===== src/rtl/param_shift_register.sv =====
// Parametrised universal shift register (hold / shift / rotate / load) with a
// saturating toggle counter that reports switching activity on q.
module param_shift_register #(
  parameter int WIDTH     = 4,
  parameter int CNT_WIDTH = 16
) (
  input  logic                 clk,
  input  logic                 rst_n,
  input  logic                 enb,
  input  logic [2:0]           mode,
  input  logic                 sin_lsb,
  input  logic                 sin_msb,
  input  logic [WIDTH-1:0]     d_in,
  input  logic                 cnt_clr,
  output logic [WIDTH-1:0]     q,
  output logic                 sout_msb,
  output logic                 sout_lsb,
  output logic [CNT_WIDTH-1:0] toggle_cnt,
  output logic                 cnt_sat
);

  localparam logic [2:0] MODE_HOLD = 3'b000;
  localparam logic [2:0] MODE_SHL  = 3'b001;
  localparam logic [2:0] MODE_SHR  = 3'b010;
  localparam logic [2:0] MODE_LOAD = 3'b011;
  localparam logic [2:0] MODE_ROL  = 3'b100;
  localparam logic [2:0] MODE_ROR  = 3'b101;

  // Six guard bits hold a popcount of up to 32, so the add can never wrap.
  localparam int               SUM_W   = CNT_WIDTH + 6;
  localparam logic [SUM_W-1:0] CNT_MAX = {{6{1'b0}}, {CNT_WIDTH{1'b1}}};

  logic [WIDTH-1:0]     r_q;
  logic [CNT_WIDTH-1:0] r_cnt;
  logic                 r_sat;
  logic [WIDTH-1:0]     w_q_next;
  logic [WIDTH-1:0]     w_diff;
  logic [5:0]           w_pop;
  logic [SUM_W-1:0]     w_sum;
  logic [CNT_WIDTH-1:0] w_cnt_next;

  always_comb begin
    // NOTE: default assignment first so every path drives w_q_next; no latch.
    w_q_next = r_q;
    if (enb) begin
      case (mode)
        MODE_HOLD: w_q_next = r_q;
        MODE_SHL:  w_q_next = {r_q[WIDTH-2:0], sin_lsb};
        MODE_SHR:  w_q_next = {sin_msb, r_q[WIDTH-1:1]};
        MODE_LOAD: w_q_next = d_in;
        MODE_ROL:  w_q_next = {r_q[WIDTH-2:0], r_q[WIDTH-1]};
        MODE_ROR:  w_q_next = {r_q[0], r_q[WIDTH-1:1]};
        default:   w_q_next = r_q;
      endcase
    end
  end

  assign w_diff = r_q ^ w_q_next;

  always_comb begin
    w_pop = '0;
    for (int i = 0; i < WIDTH; i++) begin
      w_pop = w_pop + 6'(w_diff[i]);
    end
  end

  assign w_sum      = {6'b0, r_cnt} + SUM_W'(w_pop);
  assign w_cnt_next = (w_sum > CNT_MAX) ? {CNT_WIDTH{1'b1}} : w_sum[CNT_WIDTH-1:0];

  // NOTE: non-blocking assignments for all state so every register samples pre-edge values.
  always_ff @(posedge clk or negedge rst_n) begin
    if (!rst_n) begin
      r_q <= '0;
    end else begin
      r_q <= w_q_next;
    end
  end

  // Clear wins over counting and works regardless of enb.
  always_ff @(posedge clk or negedge rst_n) begin
    if (!rst_n) begin
      r_cnt <= '0;
      r_sat <= 1'b0;
    end else if (cnt_clr) begin
      r_cnt <= '0;
      r_sat <= 1'b0;
    end else if (enb) begin
      r_cnt <= w_cnt_next;
      r_sat <= &w_cnt_next;
    end
  end

  assign q          = r_q;
  assign sout_msb   = r_q[WIDTH-1];
  assign sout_lsb   = r_q[0];
  assign toggle_cnt = r_cnt;
  assign cnt_sat    = r_sat;

endmodule

===== config.mk =====
export PLATFORM = ihp-sg13g2
export DESIGN_NAME = param_shift_register
export DESIGN_NICKNAME = d
export VERILOG_FILES = /design/src/rtl/param_shift_register.sv
export SDC_FILE = /design/constraint.sdc
export NUM_CORES = 1
export LEC_CHECK = 0
export ABC_AREA = 1
export ABC_CLOCK_PERIOD_IN_PS = 2730
export BUFFER_PORTS_ARGS = -buffer_cell sg13g2_buf_2
export CAP_MARGIN = 15
export CORE_MARGIN = 25
export CORE_UTILIZATION = 55
export CTS_BUF_LIST = sg13g2_buf_4
export CTS_CLUSTER_DIAMETER = 100
export DETAILED_ROUTE_END_ITERATION = 16
export PLACE_DENSITY_LB_ADDON = 0.3
export SKIP_CTS_REPAIR_TIMING = 1
export SKIP_LAST_GASP = 1
export SYNTH_ARGS = -nofsm -noshare
export SYNTH_HDL_FRONTEND = slang
export SYNTH_SLANG_ARGS = --single-unit

===== constraint.sdc =====
create_clock -name clk -period 2.73 [get_ports clk]
set_input_delay 0.4095 -clock clk [delete_from_list [all_inputs] [get_ports clk]]
set_output_delay 0.4095 -clock clk [all_outputs]
set_load 0.02 [all_outputs]

==> results of run 1 <==
[final timing paths]
check / startpoint / end / depth (start not counted)
min reg2reg: cnt_sat / cnt_sat / 2
min: cnt_sat / cnt_sat / 2
min in group asynchronous: rst_n / q[2] / 1
max reg2reg: q[3] / toggle_cnt[6] / 15
max in group asynchronous: rst_n / toggle_cnt[3] / 2
max: mode[2] / toggle_cnt[6] / 20
[registers in the layout (all words and copies together) (netlist names)]
register and cells:
q 4, toggle_cnt 16, cnt_sat 1
[stage by stage]
stage	instance area [um2]	power [mW]	std cells	utilization	TNS, ns
after global routing	3040	0.835	243	0.693	0
final	3040	0.798	243	0.693	0
after floorplan	2610	0.600	197	-	0
after global placement	2950	0.653	235	0.673	0
after detailed placement	2950	0.661	235	0.673	-0.0985
after CTS	3040	0.802	243	0.693	0
[power by group]
group	internal, mW	switching, mW	total (mW)
logic	0.0760	0.108	0.184
clock network	0.0708	0.0713	0.142
registers	0.451	0.0203	0.471
[layout make-up]
type,count,share of cell area
Clock buffer,5,0.0239
Clock inverter,3,0.00538
Inverter,27,0.0556
Multi-Input combinational cell,144,0.452
Sequential cell,21,0.339
Timing Repair Buffer,43,0.124
[per-layer routing]
layer   global-route usage  up-vias
Metal3              0.0808       20
Metal1                   -      754
Metal5                   0        -
Metal4                   0        0
Metal2               0.144      594
[cell usage in the layout (no fill, tap or decap), drive strengths merged]
| master | count |
|---|---|
| a21oi | 18 |
| a22oi | 2 |
| buf | 48 |
| dfrbpq | 21 |
| inv | 30 |
| mux2 | 1 |
| nand2 | 54 |
| nand2b | 7 |
| nand3 | 18 |
| nand3b | 2 |
| nand4 | 10 |
| nor2 | 12 |
| nor2b | 4 |
| nor3 | 5 |
| nor4 | 2 |
| o21ai | 5 |
| xnor2 | 3 |
| xor2 | 1 |
[cell families (layout without fill, tap and decap cells)]
family,after synthesis,in the layout,synth area share
AOI/OAI and AO/OA,25,25,0.111
xor gates and xnor gates,4,4,0.0222
buffers and inverters,32,78,0.0819
and+or+nand+nor,114,114,0.384
muxes,1,1,0.00694
DFF,21,21,0.393
[worst max-delay path, stage by stage]
cell and delay [ns]:
buf_2 0.09, inv_8 0.04, nor2_2 0.07, nand2_2 0.07, nand2_2 0.05, nand2_2 0.05
nor2b_2 0.09, inv_2 0.03, nand3_1 0.13, nand3_1 0.11, a21oi_1 0.11, xnor2_1 0.14
nor2b_2 0.15, nor2b_2 0.05, nor4_1 0.14, nand4_1 0.20, nor3_1 0.14, nand4_1 0.27
buf_2 0.21, a21oi_2 0.08
==> reports/results.ini, run 1 <==
[run_status]
outcome = complete, no violations

[power]
p_leak_nw = 94.1
vdd_ir_drop_max_mv = 2.12
p_per_area_mw_per_mm2 = 263

[yosys]
yosysWarnings = 1
synth_top_area_frac = 0.393
synth_flop_cell = dfrbpq_1
ys_types = 28
synth.avg_cell_area_um2 = 13.3
yosysSeqAreaShare = 0.393
yosysTopAreaCell = dfrbpq_1
synth_common_cells = 47 x nand2_1, 23 x inv_1, 21 x dfrbpq_1
synthCells = 197
syn_area_mm2 = 0.00261
yosysMostFrequentCell = nand2_1
synth_nets = 210
synth_area_leaders = dfrbpq_1 39%, nand2_1 13%, nand3_1 6.2%, a21oi_2 6.1%, inv_1 4.8%
ys_ff_latch = 21

[floorplan]
core_region_area_mm2 = 0.00438
die_x_um = 119
fp.dieArea_mm2 = 0.0141
die_y_um = 119
rows = 17
io-pin-count = 36
start_util = 0.597
taps = 0

[place]
dp_slack_ns = -0.0219
hpwl_um = 4430
gp_congestion = 0.485
io_buffers = 35

[timing]
drv_fanout = 0
hold_viol = 0
finalCritPeriodShare = 0.946
max_freq_ghz = 0.387
rsz0062_at_grt = no
relSlewSlack = 0.893
finalClockSkew_ns = 0.00589
hold_slack_ns = 0.302
setup_violations = 0
fin_crit_ns = 2.58
report.final.slew_viol_count = 0
fin_ws_ns = 0.146
tightest_slew_ns = 0.269

[worst_setup_path]
crit_fanout = 8
cp.arrival_ns = 2.65
reg2reg_slack_ns = 0.30
worst_setup_path_start_kind = input pin
critical_path_class = input pin to flop
critPathCaptureType = flop
crit_required_ns = 2.79

[cts]
numCtsBuffers = 5
cts.clk_slew.worst_paths_ns = 0.04
root_buffer = buf_4
ctsHtreeMaxLevel = 2
cts_buffer_depth = 2
cts.sinks = 21
clk_latency_ns = 0.20
cts_tree = done

[detailed_routing]
vias_per_cell = 5.63
wl_metal3_um = 2210
vias = 1368
firstDrtPassIters = 4
top_layer_used = Metal4
antenna_left = 0
route.detailed.drc = 0
metal2_length_um = 3080
drtIter0Drc = 111
wl_um = 5350
metal4_length_um = 58
route.detailed.wl_per_inst_um = 22.0

[layout]
register_area_mm2 = 0.00103
area_growth_pct = 16.1
n_fill_cell = 250
drive_gt1_frac = 0.292
fin_nets = 255
multi_input_area_mm2 = 0.00137
num_antenna_cells = 0

[global_routing]
grt_max_degree = 9
antenna_found_initial = 0
grt_first_pass_wirelength_um = 8590
track_usage = 0.0543
grt_overflow = 0
grt_pass1_vias = 1350

[job]
maxCapViolations = 0

[min_path]
hp-class = flop to flop

Note: power is estimated with default switching activity, not from simulation.
==> run 2, diff against run 1 <==
- ABC_AREA: 1 -> not set
==> run 2 against run 1 <==
Non-clock buffer count up 9. Highest routed layer is now Metal5. Routed wire length up 11%. Core utilization down 5.0 points. Clock skew down 0.0026 ns. Synthesized cell count up 10%. Critical path depth down 9. Fmax up 17%.
==> reports/results.ini, run 2 <==
[worst_setup_path]
critPathCaptureType = flop  ; unchanged
cp.arrival_ns = 2.30  ; was 2.65 ns
reg2reg_to = toggle_cnt[12]  ; was toggle_cnt[6]
reg2reg_slack_ns = 0.75  ; was 0.30 ns
worst_setup_path_start_kind = input pin  ; unchanged
path_cells = buf_2, buf_1, mux2_1, mux4_1, mux2_1, o21ai_1, buf_1, mux2_2, a221oi_1, nand3_1, a21o_1  ; was buf_2, inv_8, nor2_2, nand2_2, nand2_2, nand2_2, nor2b_2, inv_2, nand3_1, nand3_1, a21oi_1, xnor2_1, nor2b_2, nor2b_2, nor4_1, nand4_1, nor3_1, nand4_1, buf_2, a21oi_2
critical_path_class = input pin to flop  ; unchanged
cp-endpoint = cnt_sat  ; was toggle_cnt[6]
path_depth = 11  ; was 20
reg2regPathDepth = 11  ; was 15
crit_fanout = 8  ; unchanged
cp_top_family = multiplexers  ; was simple AND/OR/NAND/NOR gates
critPathMaxStageDelay_ns = 0.24  ; was 0.27 ns
cp_num_buf_inv = 3  ; was 4
r2r-start = q[3]  ; unchanged
crit_required_ns = 2.81  ; was 2.79 ns
cp_slowest_cell = mux4_1  ; was nand4_1
worstSetupStartpoint = mode[2]  ; unchanged

[yosys]
synth_common_cells = 21 x dfrbpq_1, 21 x nor2b_1, 14 x nand3_1  ; was 47 x nand2_1, 23 x inv_1, 21 x dfrbpq_1
synthCells = 217  ; was 197
synth.avg_cell_area_um2 = 14.4  ; was 13.3 um2
synth_compound_area_frac = 0.138  ; was 0.111
synth_simple_gate_area_share = 0.347  ; was 0.384
ys_ff_latch = 21  ; unchanged
syn_area_mm2 = 0.00314  ; was 0.00261 mm2
synth_xor_xnor_area_share = 0.0139  ; was 0.0222
yosysWarnings = 1  ; unchanged
yosysTopAreaCell = dfrbpq_1  ; unchanged
synth_area_leaders = dfrbpq_1 33%, nor2b_1 6.1%, mux2_1 5.2%, nand3_1 4.1%, a21oi_1 3.8%  ; was dfrbpq_1 39%, nand2_1 13%, nand3_1 6.2%, a21oi_2 6.1%, inv_1 4.8%
ys_types = 32  ; was 28
synth_top_area_frac = 0.328  ; was 0.393
synth_mux_area_frac = 0.0828  ; was 0.00694
yosysSeqAreaShare = 0.328  ; was 0.393
synth_flop_cell = dfrbpq_1  ; unchanged
synth_comb_area_leader = simple AND/OR/NAND/NOR gates  ; unchanged
synth_nets = 230  ; was 210

[place]
io_buffers = 35  ; unchanged
gp_congestion = 0.490  ; was 0.485
dp_slack_ns = 0.324  ; was -0.0219 ns
hpwl_um = 4700  ; was 4430 um

[cts]
ctsHtreeMaxLevel = 2  ; unchanged
cts_buffer_depth = 2  ; unchanged
cts.clk_slew.worst_paths_ns = 0.04  ; about the same
cts.sinks = 21  ; unchanged
cts_tree = done  ; unchanged
clk_latency_ns = 0.19  ; was 0.20 ns
numCtsBuffers = 5  ; unchanged
root_buffer = buf_4  ; unchanged

[layout]
area_growth_pct = 10.2  ; was 16.1%
largest_register_ffs = 16  ; unchanged
fin_nets = 273  ; was 255
n_fill_cell = 283  ; was 250
multi_input_area_mm2 = 0.00182  ; was 0.00137 mm2
num_antenna_cells = 0  ; unchanged
drive_gt1_frac = 0.184  ; was 0.292
final_cell_mix = 35 x buf_2, 21 x nor2b_1, 21 x dfrbpq_1  ; was 47 x nand2_1, 36 x buf_2, 26 x inv_1
register_area_mm2 = 0.00103  ; unchanged
layout_commonest_cell = buf_2  ; was nand2_1

[timing]
fin_crit_ns = 2.21  ; was 2.58 ns
setup_violations = 0  ; unchanged
hold_viol = 0  ; unchanged
max_freq_ghz = 0.452  ; was 0.387 GHz
tns_ns = 0  ; unchanged
tightest_slew_ns = 0.241  ; was 0.269 ns
relSlewSlack = 0.904  ; was 0.893
finalCritPeriodShare = 0.811  ; was 0.946
fin_ws_ns = 0.516  ; was 0.146 ns
report.final.slew_viol_count = 0  ; unchanged
finalClockSkew_ns = 0.00329  ; was 0.00589 ns
rsz0062_at_grt = no  ; unchanged
drv_fanout = 0  ; unchanged

[power]
vdd_ir_drop_max_mv = 2.87  ; was 2.12 mV
p_per_area_mw_per_mm2 = 257  ; was 263 mW/mm2
p_leak_nw = 136  ; was 94.1 nW
p_total_uw = 888  ; was 798 uW

[floorplan]
die_x_um = 126  ; was 119 um
core_region_area_mm2 = 0.00538  ; was 0.00438 mm2
start_util = 0.583  ; was 0.597
fp.dieArea_mm2 = 0.0158  ; was 0.0141 mm2
die_y_um = 126  ; was 119 um
io-pin-count = 36  ; unchanged
taps = 0  ; unchanged
rows = 19  ; was 17

[global_routing]
use_metal2 = 0.134  ; was 0.144
metal4_usage = 0  ; unchanged
grt_first_pass_wirelength_um = 9760  ; was 8590 um
grt_max_degree = 9  ; unchanged
antenna_found_initial = 0  ; unchanged
grt_overflow = 0  ; unchanged
use_metal3 = 0.0833  ; was 0.0808
grt_pass1_vias = 1648  ; was 1,350
grt_busiest_layer = Metal2  ; unchanged
track_usage = 0.0528  ; was 0.0543

[detailed_routing]
route.detailed.drc = 0  ; unchanged
route.detailed.wl_per_inst_um = 22.8  ; was 22.0 um
vias_per_cell = 6.23  ; was 5.63
drtIter0Drc = 109  ; was 111
wl_um = 5940  ; was 5350 um
firstDrtPassIters = 4  ; unchanged
vias = 1625  ; was 1,368
antenna_left = 0  ; unchanged

[min_path]
hp-class = flop to flop  ; unchanged
hp-start = toggle_cnt[4]  ; was cnt_sat
holdPathStages = 2  ; unchanged

[job]
maxCapViolations = 0  ; unchanged

[run_status]
outcome = complete, no violations  ; unchanged

[run 2: cell types whose count changed after synthesis, moves of 6 or more]
cell	change
a21oi_2	-10
inv_1	-12
a221oi_1	+6
nand2_2	-7
and3_1	+6
nand2_1	-35
and2_1	+7
mux2_1	+8
nor2b_1	+20
a21oi_1	+6
[run 2: power breakdown]
part	total [mW]	switching (mW)	internal, mW
Combinational	0.260	0.137	0.124
Sequential	0.484	0.0314	0.452
Clock	0.143	0.0726	0.0708
Total	0.888	0.241	0.647
[run 2: cells by family (layout without fill, tap and decap cells)]
| family | count (synthesis) | after routing |
|---|---|---|
| XOR/XNOR | 3 | 3 |
| multiplexers | 12 | 12 |
| AO/OA/AOI/OAI | 40 | 40 |
| AND/OR/NAND/NOR | 114 | 114 |
| buffers and inverters | 27 | 71 |
| flip-flops | 21 | 21 |
[run 2: through the flow]
step	instance area [um2]	hold WS [ns]	utilization	instances
2_1_floorplan	3140	0.338	-	217
3_3_place_gp	3370	0.297	0.626	253
3_5_place_dp	3370	0.301	0.626	253
4_1_cts	3460	0.313	0.643	261
5_1_grt	3460	0.341	0.643	261
6_report	3460	0.308	0.643	261
[run 2: worst min path at each step]
| stage | endpoint | slack [ns] |
|---|---|---|
| after floorplan | toggle_cnt[4] | 0.34 |
| after global placement | toggle_cnt[4] | 0.30 |
| after detailed placement | toggle_cnt[4] | 0.30 |
| after CTS | toggle_cnt[4] | 0.31 |
| after global routing | toggle_cnt[4] | 0.34 |
| final | toggle_cnt[4] | 0.31 |
[run 2: layer usage]
layer / part of all wire / wire length [um]
Metal5: 0.00084 / 5
Metal3: 0.43 / 2580
Metal4: 0.015 / 92
Metal2: 0.55 / 3260
[run 2: cell type report]
| type | instances | area share |
|---|---|---|
| multi-input cells | 169 | 0.527 |
| clock inverters | 3 | 0.00472 |
| inverters | 11 | 0.0173 |
| flip-flops and latches | 21 | 0.298 |
| clock buffers | 5 | 0.0210 |
| repair buffers | 52 | 0.132 |
[run 2: worst register-to-register path, stage delays in order (launching register included)]
cell      delay (ns)
dfrbpq_1        0.26
nor2b_1         0.14
a22oi_1         0.12
and4_1          0.15
o21ai_1         0.22
o21ai_1         0.17
o21ai_1         0.13
nand4_1         0.17
buf_8           0.12
buf_1           0.14
nand3_1         0.08
mux2_1          0.17
